The PDK used here is IHP SG13G2 with a modified .lib file: the timing, capacitance and power values were changed, while the .lef, .gds and wire RC files are unchanged. All results below are for the modified .lib, and differ from what the original PDK gives.

<file path="src/rtl/nand3_seq_pkg.sv">
// rtl/nand3_seq_pkg.sv - shared FSM states, vector count and field widths for the nand3 test sequencer
package nand3_seq_pkg;

  localparam int VEC_COUNT = 8;
  localparam int VEC_W     = 3;
  localparam int ERR_W     = 4;

  localparam logic [ERR_W-1:0] ERR_MAX = '1;

  typedef enum logic [2:0] {
    IDLE,
    DRIVE,
    SETTLE,
    SAMPLE,
    DONE
  } state_t;

endpackage

</file>
<file path="src/rtl/nand3_ref.sv">
// rtl/nand3_ref.sv - combinational golden model of a 3-input NAND
module nand3_ref (
  input  logic A,
  input  logic B,
  input  logic C,
  output logic Y_exp
);

  assign Y_exp = ~(A & B & C);

endmodule

</file>
<file path="src/rtl/nand3_test_sequencer.sv">
// rtl/nand3_test_sequencer.sv - exhaustive 8-vector tester for an external 3-input NAND
// Optional NAND3_SEQ_STOP_ON_FAIL_EN ends the run at the first mismatching vector.
module nand3_test_sequencer
  import nand3_seq_pkg::*;
#(
  parameter int SETTLE_CYCLES = 2
) (
  input  logic                 clk,
  input  logic                 rst,
  input  logic                 start,
  input  logic                 Y,
  output logic                 A,
  output logic                 B,
  output logic                 C,
  output logic                 busy,
  output logic                 done,
  output logic                 pass,
  output logic [ERR_W-1:0]     err_count,
  output logic [VEC_COUNT-1:0] mismatch_map,
  output logic [VEC_W-1:0]     vec_idx
);

`ifdef NAND3_SEQ_STOP_ON_FAIL_EN
  localparam bit STOP_ON_FAIL = 1'b1;
`else
  localparam bit STOP_ON_FAIL = 1'b0;
`endif

  localparam logic [3:0]       SETTLE_LOAD = 4'(SETTLE_CYCLES);
  localparam logic [VEC_W-1:0] LAST_VEC    = VEC_W'(VEC_COUNT - 1);

  state_t           state;
  logic [3:0]       settle_cnt;
  logic             y_exp;
  logic             mismatch;
  logic [ERR_W-1:0] err_next;

  nand3_ref u_ref (
    .A     (A),
    .B     (B),
    .C     (C),
    .Y_exp (y_exp)
  );

  // Written as "match else mismatch" so an unknown Y lands on the mismatch side.
  always_comb begin
    mismatch = 1'b1;
    if (Y == y_exp) mismatch = 1'b0;
  end

  assign err_next = (err_count == ERR_MAX) ? err_count : err_count + 1'b1;

  always_ff @(posedge clk) begin
    if (rst) begin
      state        <= IDLE;
      {A, B, C}    <= '0;
      busy         <= 1'b0;
      done         <= 1'b0;
      pass         <= 1'b0;
      err_count    <= '0;
      mismatch_map <= '0;
      vec_idx      <= '0;
      settle_cnt   <= '0;
    end else begin
      done <= 1'b0;
      case (state)
        IDLE: begin
          if (start) begin
            state        <= DRIVE;
            busy         <= 1'b1;
            err_count    <= '0;
            mismatch_map <= '0;
            pass         <= 1'b0;
            vec_idx      <= '0;
            {A, B, C}    <= '0;
          end
        end
        DRIVE: begin
          settle_cnt <= SETTLE_LOAD;
          state      <= (SETTLE_CYCLES == 0) ? SAMPLE : SETTLE;
        end
        SETTLE: begin
          settle_cnt <= settle_cnt - 4'd1;
          if (settle_cnt == 4'd1) state <= SAMPLE;
        end
        SAMPLE: begin
          if (mismatch) begin
            err_count             <= err_next;
            mismatch_map[vec_idx] <= 1'b1;
          end
          // pass folds in this final sample since err_count has not updated yet
          if (vec_idx == LAST_VEC || (mismatch && STOP_ON_FAIL)) begin
            state <= DONE;
            done  <= 1'b1;
            pass  <= !mismatch && (err_count == '0);
          end else begin
            state     <= DRIVE;
            vec_idx   <= vec_idx + 1'b1;
            {A, B, C} <= vec_idx + 1'b1;
          end
        end
        DONE: begin
          state <= IDLE;
          busy  <= 1'b0;
        end
        default: state <= IDLE;
      endcase
    end
  end

endmodule

</file>
<file path="config.mk">
export PLATFORM = ihp-sg13g2
export DESIGN_NAME = nand3_test_sequencer
export DESIGN_NICKNAME = d
export VERILOG_FILES = /design/src/rtl/nand3_seq_pkg.sv /design/src/rtl/nand3_ref.sv /design/src/rtl/nand3_test_sequencer.sv
export SDC_FILE = /design/constraint.sdc
export NUM_CORES = 1
export LEC_CHECK = 0
export ABC_AREA = 1
export BUFFER_PORTS_ARGS = -buffer_cell sg13g2_buf_2
export CAP_MARGIN = 10
export CORE_MARGIN = 17
export CORE_UTILIZATION = 50
export CTS_CLUSTER_DIAMETER = 30
export DETAILED_ROUTE_END_ITERATION = 6
export GPL_ROUTABILITY_DRIVEN = 0
export GPL_TIMING_DRIVEN = 0
export LIB_FILES = /design/modified/sg13g2_stdcell_typ_1p20V_25C.lib
export PLACE_DENSITY = 0.76
export SYNTH_ARGS = -nofsm -noshare
export SYNTH_HDL_FRONTEND = slang
export SYNTH_SLANG_ARGS = --single-unit
</file>
<file path="constraint.sdc">
create_clock -name clk -period 0.8 [get_ports clk]
set_input_delay 0.04 -clock clk [delete_from_list [all_inputs] [get_ports clk]]
set_output_delay 0.04 -clock clk [all_outputs]
set_load 0.05 [all_outputs]
</file>
<file path="ihp-sg13g2_excerpts/config.mk">
# From ihp-sg13g2/config.mk (excerpt)
# A value set with ?= is a default, which the design's own settings replace.
export DONT_USE_CELLS += \
sg13g2_lgcp_1 \
sg13g2_sighold \
sg13g2_slgcp_1 \
sg13g2_dfrbp_2
export MIN_ROUTING_LAYER    ?= Metal2
export MAX_ROUTING_LAYER    ?= Metal5
</file>
<file path="ihp-sg13g2_excerpts/tech.lef">
# From ihp-sg13g2/lef/sg13g2_tech.lef (excerpt)
LAYER Metal2
  TYPE ROUTING ;
  DIRECTION VERTICAL ;
  PITCH 0.48 ;
  WIDTH 0.20 ;
END Metal2
LAYER Metal3
  TYPE ROUTING ;
  DIRECTION HORIZONTAL ;
  PITCH 0.42 ;
  WIDTH 0.20 ;
END Metal3
LAYER Metal4
  TYPE ROUTING ;
  DIRECTION VERTICAL ;
  PITCH 0.48 ;
  WIDTH 0.20 ;
END Metal4
LAYER Metal5
  TYPE ROUTING ;
  DIRECTION HORIZONTAL ;
  PITCH 0.42 ;
  WIDTH 0.20 ;
END Metal5
# From ihp-sg13g2/lef/sg13g2_stdcell.lef (excerpt)
SITE CoreSite
  CLASS CORE ;
  SIZE 0.48 BY 3.78 ;
END CoreSite
</file>
<file path="ihp-sg13g2_excerpts/setRC.tcl">
# From ihp-sg13g2/setRC.tcl (excerpt)
# Resistance in kohm and capacitance in pF, per um of wire. Final timing uses extracted values instead.
set_layer_rc -layer Metal2 -resistance 2.53519E-03 -capacitance 1.69121E-04
set_layer_rc -layer Metal3 -resistance 1.54329E-03 -capacitance 1.82832E-04
set_layer_rc -layer Metal4 -resistance 6.31424E-04 -capacitance 1.66454E-04
set_layer_rc -layer Metal5 -resistance 6.84051E-04 -capacitance 8.57431E-05
set_wire_rc -signal -resistance 2.07259E-03 -capacitance 1.73072E-04
set_wire_rc -clock -resistance 2.48603E-03 -capacitance 1.44812E-04
</file>
<file path="ihp-sg13g2_excerpts/modified/cells.lib">
/* modified .lib (not the original values) */
/* Excerpt of the modified library that the flow read. Cells: for some kinds of gate, the type with
   the most instances after synthesis of the first run. It also covers part of the worst setup path
   after synthesis of the first run. Delay tables are given for some arcs of that path, cut to the
   rows and columns near its slews and loads. Further tables are examples, with their first few
   index points only. Everything else is left out. */
/* /design/modified/sg13g2_stdcell_typ_1p20V_25C.lib (modified) */
library (sg13g2_stdcell_typ_1p20V_25C) {
  delay_model : table_lookup;
  capacitive_load_unit (1,pf);
  leakage_power_unit : "1pW";
  time_unit : "1ns";
  voltage_unit : "1V";
  input_threshold_pct_fall : 50;
  input_threshold_pct_rise : 50;
  nom_voltage : 1.2;
  output_threshold_pct_fall : 50;
  output_threshold_pct_rise : 50;
  slew_lower_threshold_pct_fall : 20;
  slew_lower_threshold_pct_rise : 20;
  slew_upper_threshold_pct_fall : 80;
  slew_upper_threshold_pct_rise : 80;
  power_lut_template (POWER_7x7ds1) {
    variable_1 : input_transition_time;
    variable_2 : total_output_net_capacitance;
  }
  lu_table_template (TIMING_DELAY_7x7ds1) {
    variable_1 : input_net_transition;
    variable_2 : total_output_net_capacitance;
  }
  power_lut_template (passive_POWER_7x1ds1) {
    variable_1 : input_transition_time;
  }
  cell (sg13g2_a21oi_1) {
    area : 9.072;
    cell_leakage_power : 84.713;
    pin (Y) {
      direction : "output";
      function : "!((A1*A2)+B1)";
      timing () {
        related_pin : "A1";
        timing_sense : negative_unate;
        timing_type : combinational;
        cell_rise (TIMING_DELAY_7x7ds1) {
          index_1 ("0.0186, 0.0966, 0.174");
          index_2 ("0.001, 0.0234");
          values ( \
            "0.0576995, 0.219805", \
            "0.0893568, 0.259729", \
            "0.106686, 0.293296" \
          );
        }
      }
    }
    pin (A1) {
      direction : "input";
      capacitance : 0.00304406;
      rise_capacitance : 0.00301578;
      fall_capacitance : 0.00307234;
    }
    pin (A2) {
      direction : "input";
      capacitance : 0.00307998;
      rise_capacitance : 0.00312678;
      fall_capacitance : 0.00303319;
    }
    pin (B1) {
      direction : "input";
      capacitance : 0.00290707;
      rise_capacitance : 0.00297829;
      fall_capacitance : 0.00283587;
    }
  }
  cell (sg13g2_buf_1) {
    area : 7.2576;
    cell_leakage_power : 133.484;
    pin (X) {
      direction : "output";
      function : "A";
    }
    pin (A) {
      direction : "input";
      capacitance : 0.00242183;
      rise_capacitance : 0.00245322;
      fall_capacitance : 0.00239043;
    }
  }
  cell (sg13g2_buf_4) {
    area : 14.5152;
    pin (X) {
      direction : "output";
      function : "A";
      timing () {
        related_pin : "A";
        timing_sense : positive_unate;
        timing_type : combinational;
        cell_rise (TIMING_DELAY_7x7ds1) {
          index_1 ("0.0186, 0.0966, 0.174");
          index_2 ("0.001, 0.0936");
          values ( \
            "0.0701541, 0.145007", \
            "0.111436, 0.18746", \
            "0.140648, 0.219121" \
          );
        }
      }
    }
    pin (A) {
      direction : "input";
      capacitance : 0.0039613;
      rise_capacitance : 0.00412934;
      fall_capacitance : 0.00379327;
    }
  }
  cell (sg13g2_dfrbpq_1) {
    area : 48.9888;
    cell_leakage_power : 505.411;
    pin (Q) {
      direction : "output";
      function : "IQ";
      timing () {
        related_pin : "CLK";
        timing_sense : non_unate;
        timing_type : rising_edge;
        cell_rise (TIMING_DELAY_7x7ds1) {
          index_1 ("0.0186, 0.0966");
          index_2 ("0.039, 0.0648, 0.108, 0.18");
          values ( \
            "0.188059, 0.239087, 0.323962, 0.465377", \
            "0.215225, 0.265999, 0.35093, 0.492435" \
          );
        }
      }
    }
    pin (CLK) {
      direction : "input";
      capacitance : 0.00271429;
      rise_capacitance : 0.00290996;
      fall_capacitance : 0.002486;
      internal_power () {
        rise_power (passive_POWER_7x1ds1) {
          index_1 ("0.0186, 0.0966");
          values ( \
            "0.0134771, 0.0130058" \
          );
        }
      }
    }
    pin (D) {
      direction : "input";
      capacitance : 0.00139123;
      rise_capacitance : 0.00138134;
      fall_capacitance : 0.00140113;
    }
    pin (RESET_B) {
      direction : "input";
      capacitance : 0.00498493;
      rise_capacitance : 0.00499466;
      fall_capacitance : 0.00497681;
    }
    ff (IQ,IQN) {
      clear : "RESET_B'";
      clocked_on : "CLK";
      next_state : "D";
    }
  }
  cell (sg13g2_inv_1) {
    area : 5.4432;
    cell_leakage_power : 83.7943;
    pin (Y) {
      direction : "output";
      function : "!(A)";
      timing () {
        related_pin : "A";
        timing_sense : negative_unate;
        timing_type : combinational;
        cell_fall (TIMING_DELAY_7x7ds1) {
          index_1 ("0.174, 0.3294");
          index_2 ("0.001, 0.0234, 0.039");
          values ( \
            "0.0534312, 0.161009, 0.207942", \
            "0.0678062, 0.21501, 0.275555" \
          );
        }
      }
    }
    pin (A) {
      direction : "input";
      capacitance : 0.00372769;
      rise_capacitance : 0.00379496;
      fall_capacitance : 0.00366042;
    }
  }
  cell (sg13g2_nand2_1) {
    area : 7.2576;
    cell_leakage_power : 67.4338;
    pin (Y) {
      direction : "output";
      function : "!(A*B)";
      internal_power () {
        related_pin : "B";
        rise_power (POWER_7x7ds1) {
          index_1 ("0.0186, 0.0966");
          index_2 ("0.001, 0.0234");
          values ( \
            "0.00193733, 0.00208386", \
            "0.00178582, 0.00194866" \
          );
        }
      }
    }
    pin (A) {
      direction : "input";
      capacitance : 0.0040403;
      rise_capacitance : 0.0040987;
      fall_capacitance : 0.00398191;
    }
    pin (B) {
      direction : "input";
      capacitance : 0.00416937;
      rise_capacitance : 0.00433444;
      fall_capacitance : 0.00400428;
    }
  }
  cell (sg13g2_nand3_1) {
    area : 9.072;
    pin (Y) {
      direction : "output";
      function : "!(A*B*C)";
      timing () {
        related_pin : "A";
        timing_sense : negative_unate;
        timing_type : combinational;
        cell_fall (TIMING_DELAY_7x7ds1) {
          index_1 ("0.0186, 0.0966, 0.174");
          index_2 ("0.001, 0.0234");
          values ( \
            "0.0294328, 0.120763", \
            "0.0465118, 0.145444", \
            "0.0573742, 0.16906" \
          );
        }
      }
    }
    pin (A) {
      direction : "input";
      capacitance : 0.00403168;
      rise_capacitance : 0.00408204;
      fall_capacitance : 0.00398132;
    }
    pin (B) {
      direction : "input";
      capacitance : 0.00421329;
      rise_capacitance : 0.00436087;
      fall_capacitance : 0.0040657;
    }
    pin (C) {
      direction : "input";
      capacitance : 0.00417084;
      rise_capacitance : 0.00434035;
      fall_capacitance : 0.00400133;
    }
  }
  cell (sg13g2_nor2_1) {
    area : 7.2576;
    cell_leakage_power : 72.9727;
    pin (Y) {
      direction : "output";
      function : "!(A+B)";
      internal_power () {
        related_pin : "B";
        rise_power (POWER_7x7ds1) {
          index_1 ("0.0186, 0.0966");
          index_2 ("0.001, 0.0234, 0.039");
          values ( \
            "0.0025335, 0.00300736, 0.0030102", \
            "0.00243888, 0.00272008, 0.00276036" \
          );
        }
      }
    }
    pin (A) {
      direction : "input";
      capacitance : 0.0035576;
      rise_capacitance : 0.00352425;
      fall_capacitance : 0.00359094;
    }
    pin (B) {
      direction : "input";
      capacitance : 0.0034153;
      rise_capacitance : 0.00350154;
      fall_capacitance : 0.00332905;
    }
  }
  cell (sg13g2_nor2b_1) {
    area : 9.072;
    pin (Y) {
      direction : "output";
      function : "!(A+!B_N)";
      timing () {
        related_pin : "A";
        timing_sense : negative_unate;
        timing_type : combinational;
        cell_rise (TIMING_DELAY_7x7ds1) {
          index_1 ("0.0966, 0.174");
          index_2 ("0.001, 0.0234");
          values ( \
            "0.0436906, 0.15252", \
            "0.0529622, 0.177602" \
          );
        }
      }
    }
    pin (A) {
      direction : "input";
      capacitance : 0.00342047;
      rise_capacitance : 0.00350693;
      fall_capacitance : 0.00333401;
    }
    pin (B_N) {
      direction : "input";
      capacitance : 0.00265114;
      rise_capacitance : 0.00268647;
      fall_capacitance : 0.00261582;
    }
  }
  cell (sg13g2_o21ai_1) {
    area : 9.072;
    cell_leakage_power : 154.501;
    pin (Y) {
      direction : "output";
      function : "!((A1+A2)*B1)";
      timing () {
        related_pin : "A1";
        timing_sense : negative_unate;
        timing_type : combinational;
        cell_rise (TIMING_DELAY_7x7ds1) {
          index_1 ("0.0186, 0.0966, 0.174");
          index_2 ("0.001, 0.0234, 0.039");
          values ( \
            "0.0815466, 0.272825, 0.4038", \
            "0.116325, 0.312359, 0.44368", \
            "0.138938, 0.346193, 0.477995" \
          );
        }
      }
    }
    pin (A1) {
      direction : "input";
      capacitance : 0.00310183;
      rise_capacitance : 0.00318705;
      fall_capacitance : 0.00301661;
    }
    pin (A2) {
      direction : "input";
      capacitance : 0.00307335;
      rise_capacitance : 0.00324534;
      fall_capacitance : 0.00290137;
    }
    pin (B1) {
      direction : "input";
      capacitance : 0.00295286;
      rise_capacitance : 0.00303565;
      fall_capacitance : 0.00287007;
    }
  }
  cell (sg13g2_tiehi) {
    area : 7.2576;
    cell_leakage_power : 71.4213;
    pin (L_HI) {
      direction : "output";
      function : "1";
    }
  }
}
</file>
# results with the modified .lib
* Cells and area after synthesis of the first run, for the excerpt's cell types
Instances and area:
- nor2_1 | number 36, area 261.3 um2
- nand2_1 | number 33, area 239.5 um2
- dfrbpq_1 | number 25, area 1224.7 um2
- inv_1 | number 23, area 125.2 um2
- nand3_1 | number 19, area 172.4 um2
- a21oi_1 | number 8, area 72.6 um2
- nor2b_1 | number 5, area 45.4 um2
- buf_1 | number 4, area 29.0 um2
- o21ai_1 | number 3, area 27.2 um2
- buf_4 | number 1, area 14.5 um2
- tiehi | number 1, area 7.3 um2
- other types (11) | number 24, area 254.0 um2
- total | number 182, area 2473.0 um2

* Worst setup path after synthesis of the first run, arc by arc
No wires, ideal clock.
Launch: path kind reg2reg, launch clock arrival 0.0000 ns
Arc by arc:
- dfrbpq_1 | pins CLK -> Q, transitions rise -> rise, input transition 0.0000 ns, fanout 8, output load 0.0771 pF, arc delay 0.2569 ns, arrival at the output 0.2569 ns
- inv_1 | pins A -> Y, transitions rise -> fall, input transition 0.2261 ns, fanout 5, output load 0.0187 pF, arc delay 0.1536 ns, arrival at the output 0.4105 ns
- nor2_1 | pins A -> Y, transitions fall -> rise, input transition 0.1105 ns, fanout 1, output load 0.0041 pF, arc delay 0.0656 ns, arrival at the output 0.4761 ns
- nand2_1 | pins A -> Y, transitions rise -> fall, input transition 0.0464 ns, fanout 1, output load 0.0040 pF, arc delay 0.0346 ns, arrival at the output 0.5107 ns
- nand3_1 | pins A -> Y, transitions fall -> rise, input transition 0.0269 ns, fanout 1, output load 0.0041 pF, arc delay 0.0250 ns, arrival at the output 0.5357 ns
- buf_4 | pins A -> X, transitions rise -> rise, input transition 0.0305 ns, fanout 8, output load 0.0367 pF, arc delay 0.1054 ns, arrival at the output 0.6411 ns
- nand3_1 | pins A -> Y, transitions rise -> fall, input transition 0.0528 ns, fanout 5, output load 0.0180 pF, arc delay 0.1086 ns, arrival at the output 0.7497 ns
- nor2b_1 | pins A -> Y, transitions fall -> rise, input transition 0.1141 ns, fanout 1, output load 0.0035 pF, arc delay 0.0584 ns, arrival at the output 0.8081 ns
- nor2b_1 | pins A -> Y, transitions rise -> fall, input transition 0.0492 ns, fanout 1, output load 0.0064 pF, arc delay 0.0337 ns, arrival at the output 0.8418 ns
- nor2_2 | pins B -> Y, transitions fall -> rise, input transition 0.0260 ns, fanout 1, output load 0.0014 pF, arc delay 0.0256 ns, arrival at the output 0.8675 ns
End of the path: data arrival time 0.8675 ns, data required time 0.7180 ns, setup slack -0.1494 ns

# results with the modified .lib
==> out/results.ini, run 1 <==
[run_status]
status=complete, but fails checks
violations=negative setup slack

[pwr]
swShare_pct=19.1
combPwrFrac_pct=17.4
ir_drop_mv=15.7
intPower_mw=2.85
power.net_switching_mw=0.674
p_seq_share_pct=63.6
p_per_area_nw_per_um2=1070
clockPowerShare_pct=19.0
leakage_nw=127

[layout]
diodes=0
layout_common_cells=buf_2, nand2_1, nor2_1, tiehi, buf_1
fillCellCount=235
final_common_cell=buf_2
final_cell_area_sq_um=3280
nets=267
areaGrowthSynthToFinish_pct=32.6
drive_gt1_share_pct=25.0

[timing]
min_period_over_period_pct=105
worst_pin_slew_ns=0.179
fmax_mhz=1190
fin_skew_ns=0.00450
fin_setup_tns_ns=-0.191
slew_headroom_pct=92.8
slew_viol_final=0
fin_crit_ns=0.842
grt_setup_unrepaired=true
drv_fanout=0
setup-violations-final=9
hold_violations=0
setup_ws_ns=-0.0420

[floorplan]
die_y_um=104
fp.dieArea_sq_um=10900
core_sq_um=4740
initial_utilization_pct=52.2
rows=18
die_x_um=104
ios=25
taps=0

[routing]
via_count=1296
drt_pass1_iterations=4
postRouteAntennaNets=0
drc=0
wl_per_cell_um=17.7
drt-initial-drc-count=94
vias_per_cell=4.91
routed_wl_mm=4.67

[logic_synthesis]
ys_ff_latch=25
synth_area_sq_um=2470
yosysUniqueCellTypes=22
ys_warn_count=1
syn_inst=182
avgSynthCellArea_sq_um=13.6
ys_seq_area_share_pct=49.5

[grt]
grt_start_max_net_pins=9
antenna_found_initial=0
grt_pass1_wl_mm=7.21
track_usage_pct=6.08
grt.overflow.total=0
first_global_vias=1217

[clocking]
ctsHtreeMaxLevel=2
clk_path_buf_depth=2
cts_root_buf=buf_4
cts_tree=done
numCtsBuffers=5
clk_pin_slew_ns=0.05
clk_latency_ns=0.19
clock-sinks=25

[critical_path]
worst_r2r_path_depth=10
path_delay_family=simple AND/OR/NAND/NOR gates
worstPathCellList=nand2_2 -> nor2_2 -> buf_8 -> nand3_1 -> nand2_2 -> buf_8 -> nand2_1 -> nand2_1 -> nand2_1 -> inv_1
required_ns=0.92
crit_path_end_kind=register
cp-endpoint=mismatch_map[5]
cpPeakStageDelay_ns=0.15
critPathLaunch=state[0]
r2r-end=mismatch_map[5]
r2r_start=state[0]
path_max_fanout=8
critPathKind=register to register
cp_num_cells=10
cpMostUsedCell=nand2_1
crit_slowest_cell=dfrbpq_2
reg2reg_slack_ns=-0.04
crit_arrival_ns=0.96
start_kind=register
critPathBufInv=3

[placed_design]
post-dp-hpwl_mm=3.20
dpl_cell_area_sq_um=2900
io_buffers=23

[job]
maxCapViolCount=0

[min_path]
hold_path.class=input pin to register

state kept, by name, summed over array words and instances (netlist names):
| name | flops |
|---|---|
| settle_cnt | 4 |
| state | 3 |
| done | 1 |
| pass | 1 |
| err_count | 4 |
| vec_idx | 3 |
| mismatch_map | 8 |
| busy | 1 |
tightest hold or removal path: cells and delay by family:
family	cells	cell delay, ns
buffers and inverters	1	0.07
and+or+nand+nor	2	0.15
cell type report:
cell class | instances | area [sq um] | share of cell area [%]
inverter | 24 | 143 | 4.37
buffer | 5 | 38.1 | 1.16
multi-input combinational | 125 | 1070 | 32.6
tie | 25 | 181 | 5.53
sequential | 25 | 1230 | 37.6
timing repair buffer | 52 | 515 | 15.7
clock buffer | 8 | 99.8 | 3.04
kinds of logic (layout without fill, tap and decap cells):
family | after synthesis | count (layout) | share of synthesized area [%]
AOI/OAI and AO/OA | 12 | 12 | 4.47
and+or+nand+nor | 113 | 113 | 37.1
buffers and inverters | 31 | 89 | 8.58
other | 1 | 25 | 0.293
DFF | 25 | 25 | 49.5
through the flow:
step | setup slack (ns) | hold slack, ns | total power, mW | utilization [%] | instances
2_1_floorplan | -0.0571 | 0.169 | 2.61 | - | 206
3_3_place_gp | -0.129 | 0.207 | 2.71 | 60.4 | 229
3_5_place_dp | -0.415 | 0.166 | 2.73 | 61.2 | 234
4_1_cts | -0.0104 | 0.0819 | 3.51 | 68.0 | 260
5_1_grt | -0.104 | 0.0955 | 3.65 | 69.3 | 264
6_report | -0.0420 | 0.0808 | 3.52 | 69.3 | 264
synthesized netlist by cell type (all sizes together):
| library cell | instances | area share, % |
|---|---|---|
| nand4 | 1 | 0.44 |
| nor4 | 2 | 0.88 |
| nor2b | 5 | 1.8 |
| nand2b | 4 | 1.5 |
| inv | 24 | 5.5 |
| a22oi | 1 | 0.44 |
| tiehi | 1 | 0.29 |
| nand2 | 36 | 11 |
| nor3 | 7 | 2.6 |
| a21oi | 8 | 2.9 |
| dfrbpq | 25 | 50 |
| nor2 | 38 | 11 |
| nand3 | 19 | 7.0 |
| o21ai | 3 | 1.1 |
| buf | 7 | 3.1 |
| nand3b | 1 | 0.51 |
layer usage:
layer	wire (um)	vias up	part of all wire, %	track usage [%]
Metal5	0	-	0	0
Metal4	95	0	2.0	0
Metal1	-	726	-	-
Metal2	2660	548	57	16.6
Metal3	1920	22	41	8.79
power by group through the flow:
stage | registers [mW] | clock network (mW) | logic (mW)
after floorplan | 2.31 | 0 | 0.302
after global placement | 2.26 | 0 | 0.448
after detailed placement | 2.26 | 0 | 0.466
after CTS | 2.23 | 0.695 | 0.577
after global routing | 2.24 | 0.740 | 0.667
final | 2.24 | 0.669 | 0.614
worst min path at each step:
stage               endpoint  depth (start not counted)  start
floorplan           state[0]                          2  start
global placement        busy                          2   busy
detailed placement      done                          2    rst
CTS                 state[0]                          3  start
global route        state[0]                          3  start
finish              state[0]                          3  start
repair_timing:
| action | CTS | global route |
|---|---|---|
| pin swaps | 9 | 10 |
| gates cloned | 0 | 0 |
| hold buffers | 1 | 0 |
| hold endpoints to repair | 1 | 0 |
| gates resized for setup | 21 | 10 |
| endpoints found under the setup margin | 16 | 21 |
| setup buffers | 19 | 4 |
No activity file was read; power rests on OpenSTA's default activity.
==> run 2, diff against run 1 <==
Settings changed: GPL_ROUTABILITY_DRIVEN 0 to not set, PLACE_DENSITY 0.76 to 0.73.
Clock period 0.8 ns to 1.05 ns, I/O delays scaled along.
# results with the modified .lib
==> out/results.ini, run 2 (synthesized netlist as in run 1, its figures left out) <==
[grt]
grt.overflow.total=0  ; unchanged
track_usage_pct=6.27  ; was 6.08%
first_global_vias=1275  ; was 1217
grt_pass1_wl_mm=7.57  ; was 7.21 mm
antenna_found_initial=0  ; unchanged
grt_start_max_net_pins=9  ; unchanged

[pwr]
ir_drop_mv=8.41  ; was 15.7 mV
power.net_switching_mw=0.495  ; was 0.674 mW
p_seq_share_pct=65.3  ; was 63.6%
intPower_mw=2.11  ; was 2.85 mW
clockPowerShare_pct=20.0  ; was 19.0%
swShare_pct=19.0  ; was 19.1%
leakage_nw=135  ; was 127 nW
p_per_area_nw_per_um2=849  ; was 1070 nW/um^2
combPwrFrac_pct=14.7  ; was 17.4%

[min_path]
hold_path.class=input pin to register  ; unchanged
worstHoldStart=start  ; unchanged
min_delay_path_depth=3  ; unchanged
min_to=state[0]  ; unchanged

[critical_path]
r2r_start=vec_idx[0]  ; was state[0]
required_ns=1.16  ; was 0.92 ns
path_max_fanout=8  ; unchanged
start_kind=register  ; unchanged
crit_arrival_ns=1.08  ; was 0.96 ns
critPathKind=register to register  ; unchanged
worst_r2r_path_depth=12  ; was 10
reg2reg_slack_ns=0.08  ; was -0.04 ns
crit_path_end_kind=register  ; unchanged
path_delay_family=buffers and inverters  ; was simple AND/OR/NAND/NOR gates
worstPathCellList=buf_8 -> buf_4 -> nand3_1 -> nand2_1 -> nand3_1 -> buf_8 -> nand2_2 -> buf_4 -> nand2_1 -> nand2_1 -> nand2_1 -> inv_1  ; was nand2_2 -> nor2_2 -> buf_8 -> nand3_1 -> nand2_2 -> buf_8 -> nand2_1 -> nand2_1 -> nand2_1 -> inv_1
cpMostUsedCell=nand2_1  ; unchanged
r2r-end=mismatch_map[5]  ; unchanged
crit_slowest_cell=dfrbpq_2  ; unchanged
critPathBufInv=5  ; was 3
cpPeakStageDelay_ns=0.15  ; about the same

[timing]
slew_headroom_pct=91.0  ; was 92.8%
hold_violations=0  ; unchanged
fin_crit_ns=0.968  ; was 0.842 ns
grt_setup_unrepaired=false  ; was true
fmax_mhz=1030  ; was 1190 MHz
min_period_over_period_pct=92.2  ; was 105%
fin_skew_ns=0.00454  ; was 0.00450 ns
slew_viol_final=0  ; unchanged
worst_pin_slew_ns=0.227  ; was 0.179 ns
setup-violations-final=0  ; was 9
drv_fanout=0  ; unchanged
fin_setup_tns_ns=0  ; was -0.191 ns

[floorplan]
die_y_um=104  ; unchanged
fp.dieArea_sq_um=10900  ; unchanged
rows=18  ; unchanged
initial_utilization_pct=52.2  ; unchanged
taps=0  ; unchanged
core_sq_um=4740  ; unchanged
ios=25  ; unchanged
die_x_um=104  ; unchanged

[clocking]
cts_root_buf=buf_4  ; unchanged
numCtsBuffers=5  ; unchanged
cts_tree=done  ; unchanged
clk_latency_ns=0.19  ; about the same
ctsHtreeMaxLevel=2  ; unchanged
clk_pin_slew_ns=0.05  ; about the same
clock-sinks=25  ; unchanged
clk_path_buf_depth=2  ; unchanged

[routing]
drt_pass1_iterations=4  ; unchanged
wl_per_cell_um=18.3  ; was 17.7 um
drt-initial-drc-count=100  ; was 94
vias_per_cell=5.18  ; was 4.91
drc=0  ; unchanged
via_count=1268  ; was 1296
routed_wl_mm=4.48  ; was 4.67 mm
postRouteAntennaNets=0  ; unchanged

[run_status]
status=finished, final reports clean  ; was complete, but fails checks

[placed_design]
post-dp-hpwl_mm=3.54  ; was 3.20 mm
dp.cells=234  ; unchanged
io_buffers=23  ; unchanged
place.gp.congestion=0.470

[layout]
largest_register=mismatch_map  ; unchanged
drive_gt1_share_pct=18.4  ; was 25.0%
final_cells=245  ; was 264
areaGrowthSynthToFinish_pct=24.1  ; was 32.6%
diodes=0  ; unchanged
largest_reg_flops=8  ; unchanged
final_common_cell=nor2_1  ; was buf_2
nets=248  ; was 267
reg_top3=mismatch_map: 8 flops, err_count: 4 flops, settle_cnt: 4 flops  ; unchanged
layout_common_cells=nor2_1, nand2_1, buf_2, tiehi, dfrbpq_1  ; was buf_2, nand2_1, nor2_1, tiehi, buf_1

[job]
maxCapViolCount=0  ; unchanged

run 2: area by class of cell:
class	instances	area, sq um
Tie cell	25	181
Clock buffer	8	99.8
Buffer	7	85.3
Sequential cell	25	1230
Multi-Input combinational cell	125	1030
Inverter	24	136
Fill cell	265	1670
Timing Repair Buffer	31	307
run 2: worst min-delay path, stage by stage:
cell and delay [ns]:
buf_2 0.07, nor3_1 0.10, nor4_1 0.06
run 2: worst max-delay path by stage:
stage | end | cells after the start | from
finish | mismatch_map[5] | 12 | vec_idx[0]
global route | err_count[3] | 12 | vec_idx[0]
CTS | mismatch_map[3] | 13 | vec_idx[0]
detailed placement | mismatch_map[3] | 12 | vec_idx[0]
global placement | err_count[2] | 8 | state[1]
floorplan | err_count[2] | 9 | vec_idx[2]
run 2: metrics by stage:
| stage | total power [mW] | cell area, sq um | hold WS, ns | utilization (%) | setup WS (ns) |
|---|---|---|---|---|---|
| after global placement | 2.06 | 2860 | 0.208 | 60.3 | 0.137 |
| after global routing | 2.69 | 3070 | 0.101 | 64.8 | 0.00372 |
| after floorplan | 1.99 | 2650 | 0.182 | - | 0.101 |
| final | 2.60 | 3070 | 0.101 | 64.8 | 0.0817 |
| after CTS | 2.61 | 3030 | 0.0862 | 63.9 | 0.00456 |
| after detailed placement | 2.08 | 2890 | 0.189 | 61.1 | -0.223 |
run 2: per-layer routing:
layer   track usage, %  vias up  wire, um
Metal1               -      693         -
Metal3            8.79       42      1750
Metal5               0        -         0
Metal4           0.181        0       192
Metal2            17.2      533      2550
run 2: power groups by stage:
stage,combinational [mW],sequential [mW],clock (mW)
floorplan,0.230,1.76,0
global placement,0.341,1.72,0
detailed placement,0.361,1.72,0
CTS,0.373,1.70,0.534
global route,0.420,1.71,0.565
finish,0.383,1.70,0.520
run 2: timing repair:
action,4_1_cts,5_1_grt
endpoints found under the hold margin,1,0
pin swaps,1,0
resized for setup,4,6
hold buffers,1,0
setup buffers,1,1
endpoints found under the setup margin,11,11
==> run 3, diff against run 2 <==
Settings changed: CELL_PAD_IN_SITES_DETAIL_PLACEMENT set to 1, CELL_PAD_IN_SITES_GLOBAL_PLACEMENT set to 1, CORE_UTILIZATION 50 to 35, PLACE_DENSITY 0.73 to not set, PLACE_DENSITY_LB_ADDON set to 0.1.
# results with the modified .lib
==> out/results.ini, run 3 (synthesized netlist as in run 1, its figures left out) <==
[timing]
slew_headroom_pct=91.0  ; about the same
slew_viol_final=0  ; unchanged
setup-violations-final=0  ; unchanged
min_period_over_period_pct=91.3  ; was 92.2%
drv_fanout=0  ; unchanged
fin_skew_ns=0.00556  ; was 0.00454 ns
fmax_mhz=1040  ; was 1030 MHz
fin_setup_tns_ns=0  ; unchanged
hold_violations=0  ; unchanged
grt_setup_unrepaired=false  ; unchanged
fin_crit_ns=0.958  ; was 0.968 ns
worst_pin_slew_ns=0.226  ; was 0.227 ns

[floorplan]
die_y_um=118  ; was 104 um
fp.dieArea_sq_um=13900  ; was 10900 sq um
initial_utilization_pct=37.3  ; was 52.2%
ios=25  ; unchanged
core_sq_um=6630  ; was 4740 sq um
taps=0  ; unchanged
die_x_um=118  ; was 104 um
rows=21  ; was 18

[routing]
postRouteAntennaNets=0  ; unchanged
vias_per_cell=5.15  ; was 5.18
drt-initial-drc-count=50  ; was 100
via_count=1256  ; was 1268
routed_wl_mm=5.02  ; was 4.48 mm
wl_per_cell_um=20.6  ; was 18.3 um
drc=0  ; unchanged
drt_pass1_iterations=4  ; unchanged

[grt]
grt.overflow.total=0  ; unchanged
antenna_found_initial=0  ; unchanged
grt_pass1_wl_mm=8.16  ; was 7.57 mm
grt_start_max_net_pins=9  ; unchanged
track_usage_pct=5.30  ; was 6.27%
first_global_vias=1321  ; was 1275

[clocking]
clk_latency_ns=0.19  ; about the same
cts_root_buf=buf_4  ; unchanged
clk_pin_slew_ns=0.05  ; about the same
numCtsBuffers=5  ; unchanged
ctsHtreeMaxLevel=2  ; unchanged
clock-sinks=25  ; unchanged
cts_tree=done  ; unchanged
clk_path_buf_depth=2  ; unchanged

[critical_path]
critPathBufInv=5  ; unchanged
crit_arrival_ns=1.07  ; was 1.08 ns
crit_slowest_cell=dfrbpq_2  ; unchanged
worstPathCellList=buf_8 -> buf_4 -> nand3_1 -> nand2_1 -> nand3_1 -> buf_8 -> nand2_2 -> buf_8 -> nand2_1 -> nand2_1 -> nand2_1 -> inv_1  ; was buf_8 -> buf_4 -> nand3_1 -> nand2_1 -> nand3_1 -> buf_8 -> nand2_2 -> buf_4 -> nand2_1 -> nand2_1 -> nand2_1 -> inv_1
path_delay_family=buffers and inverters  ; unchanged
required_ns=1.17  ; was 1.16 ns
path_max_fanout=8  ; unchanged
cpPeakStageDelay_ns=0.15  ; about the same
crit_path_end_kind=register  ; unchanged
cpMostUsedCell=nand2_1  ; unchanged
critPathKind=register to register  ; unchanged
start_kind=register  ; unchanged

[pwr]
leakage_nw=249  ; was 135 nW
p_per_area_nw_per_um2=856  ; was 849 nW/um^2
ir_drop_mv=5.85  ; was 8.41 mV

[layout]
final_common_cell=nor2_1  ; unchanged
reg_top3=mismatch_map: 8 flops, err_count: 4 flops, settle_cnt: 4 flops  ; unchanged
final_cell_area_sq_um=3070  ; about the same
fillCellCount=502  ; was 265
areaGrowthSynthToFinish_pct=24.0  ; was 24.1%
nets=247  ; was 248
largest_register=mismatch_map  ; unchanged
multiInputGateArea_sq_um=1030  ; about the same
layout_common_cells=nor2_1, nand2_1, buf_2, tiehi, dfrbpq_1  ; unchanged
largest_reg_flops=8  ; unchanged
diodes=0  ; unchanged
drive_gt1_share_pct=18.0  ; was 18.4%
seq_area_sq_um=1230  ; unchanged

[min_path]
hold_path.class=input pin to register  ; unchanged

[placed_design]
post-dp-hpwl_mm=3.96  ; was 3.54 mm
io_buffers=23  ; unchanged
dpl_cell_area_sq_um=2890  ; unchanged
place.gp.congestion=0.466  ; was 0.470

[job]
maxCapViolCount=0  ; unchanged

[run_status]
status=finished, final reports clean  ; unchanged

==> run 3: cell count changes in the layout (fill, tap and decap cells not counted) <==
cell	before	now
buf_1	8	7
nor2_2	3	2
buf_8	3	4
buf_4	7	6
nor2_1	35	36
==> run 3: area by class of cell <==
cell class / count / share of cell area, %
multi-input cells: 125 / 33.6
plain buffers: 7 / 2.78
inverters: 24 / 4.44
clock buffers: 8 / 3.25
repair buffers: 30 / 10.1
tie cells: 25 / 5.92
flip-flops and latches: 25 / 40.0
==> run 3: metal layers <==
layer	routed length, um	share of wire [%]	vias up	GRT usage, %
Metal3	2200	44	10	8.41
Metal1	-	-	688	-
Metal5	0	0	-	0
Metal2	2750	55	558	13.4
Metal4	76	1.5	0	0
==> run 3: tightest hold or removal path, cell delays in order <==
cell,delay (ns)
buf_2,0.07
nor3_1,0.09
nor4_1,0.04
==> run 3: stage by stage <==
step | setup WS, ns | util, % | power [mW] | hold slack (ns) | cells
after floorplan | 0.101 | - | 1.99 | 0.182 | 206
after global placement | 0.102 | 43.1 | 2.07 | 0.208 | 229
after detailed placement | -0.248 | 43.6 | 2.09 | 0.200 | 234
after CTS | 0.0192 | 45.6 | 2.63 | 0.0571 | 244
after global routing | 0.0113 | 46.3 | 2.73 | 0.0699 | 244
final | 0.0917 | 46.3 | 2.63 | 0.0834 | 244
==> run 3: report_power, final <==
part           switching [mW]  internal (mW)  total, mW
Sequential             0.0380           1.67       1.70
Clock                   0.216          0.306      0.523
Combinational           0.252          0.146      0.398
==> run 3: what timing repair did <==
action | CTS | global route
endpoints found under the setup margin | 13 | 12
pin swaps | 1 | 1
gates resized for setup | 4 | 6
cloned | 0 | 0
hold buffers | 1 | 0
endpoints found under the hold margin | 1 | 0
setup buffers | 1 | 0
==> run 3: final timing paths <==
path | startpoint | endpoint | slack, ns | cells past startpoint
max | vec_idx[0] | mismatch_map[5] | 0.09 | 12
min | start | state[0] | 0.08 | 3
min reg2reg | busy | busy | 0.22 | 2
max reg2reg | vec_idx[0] | mismatch_map[5] | 0.09 | 12
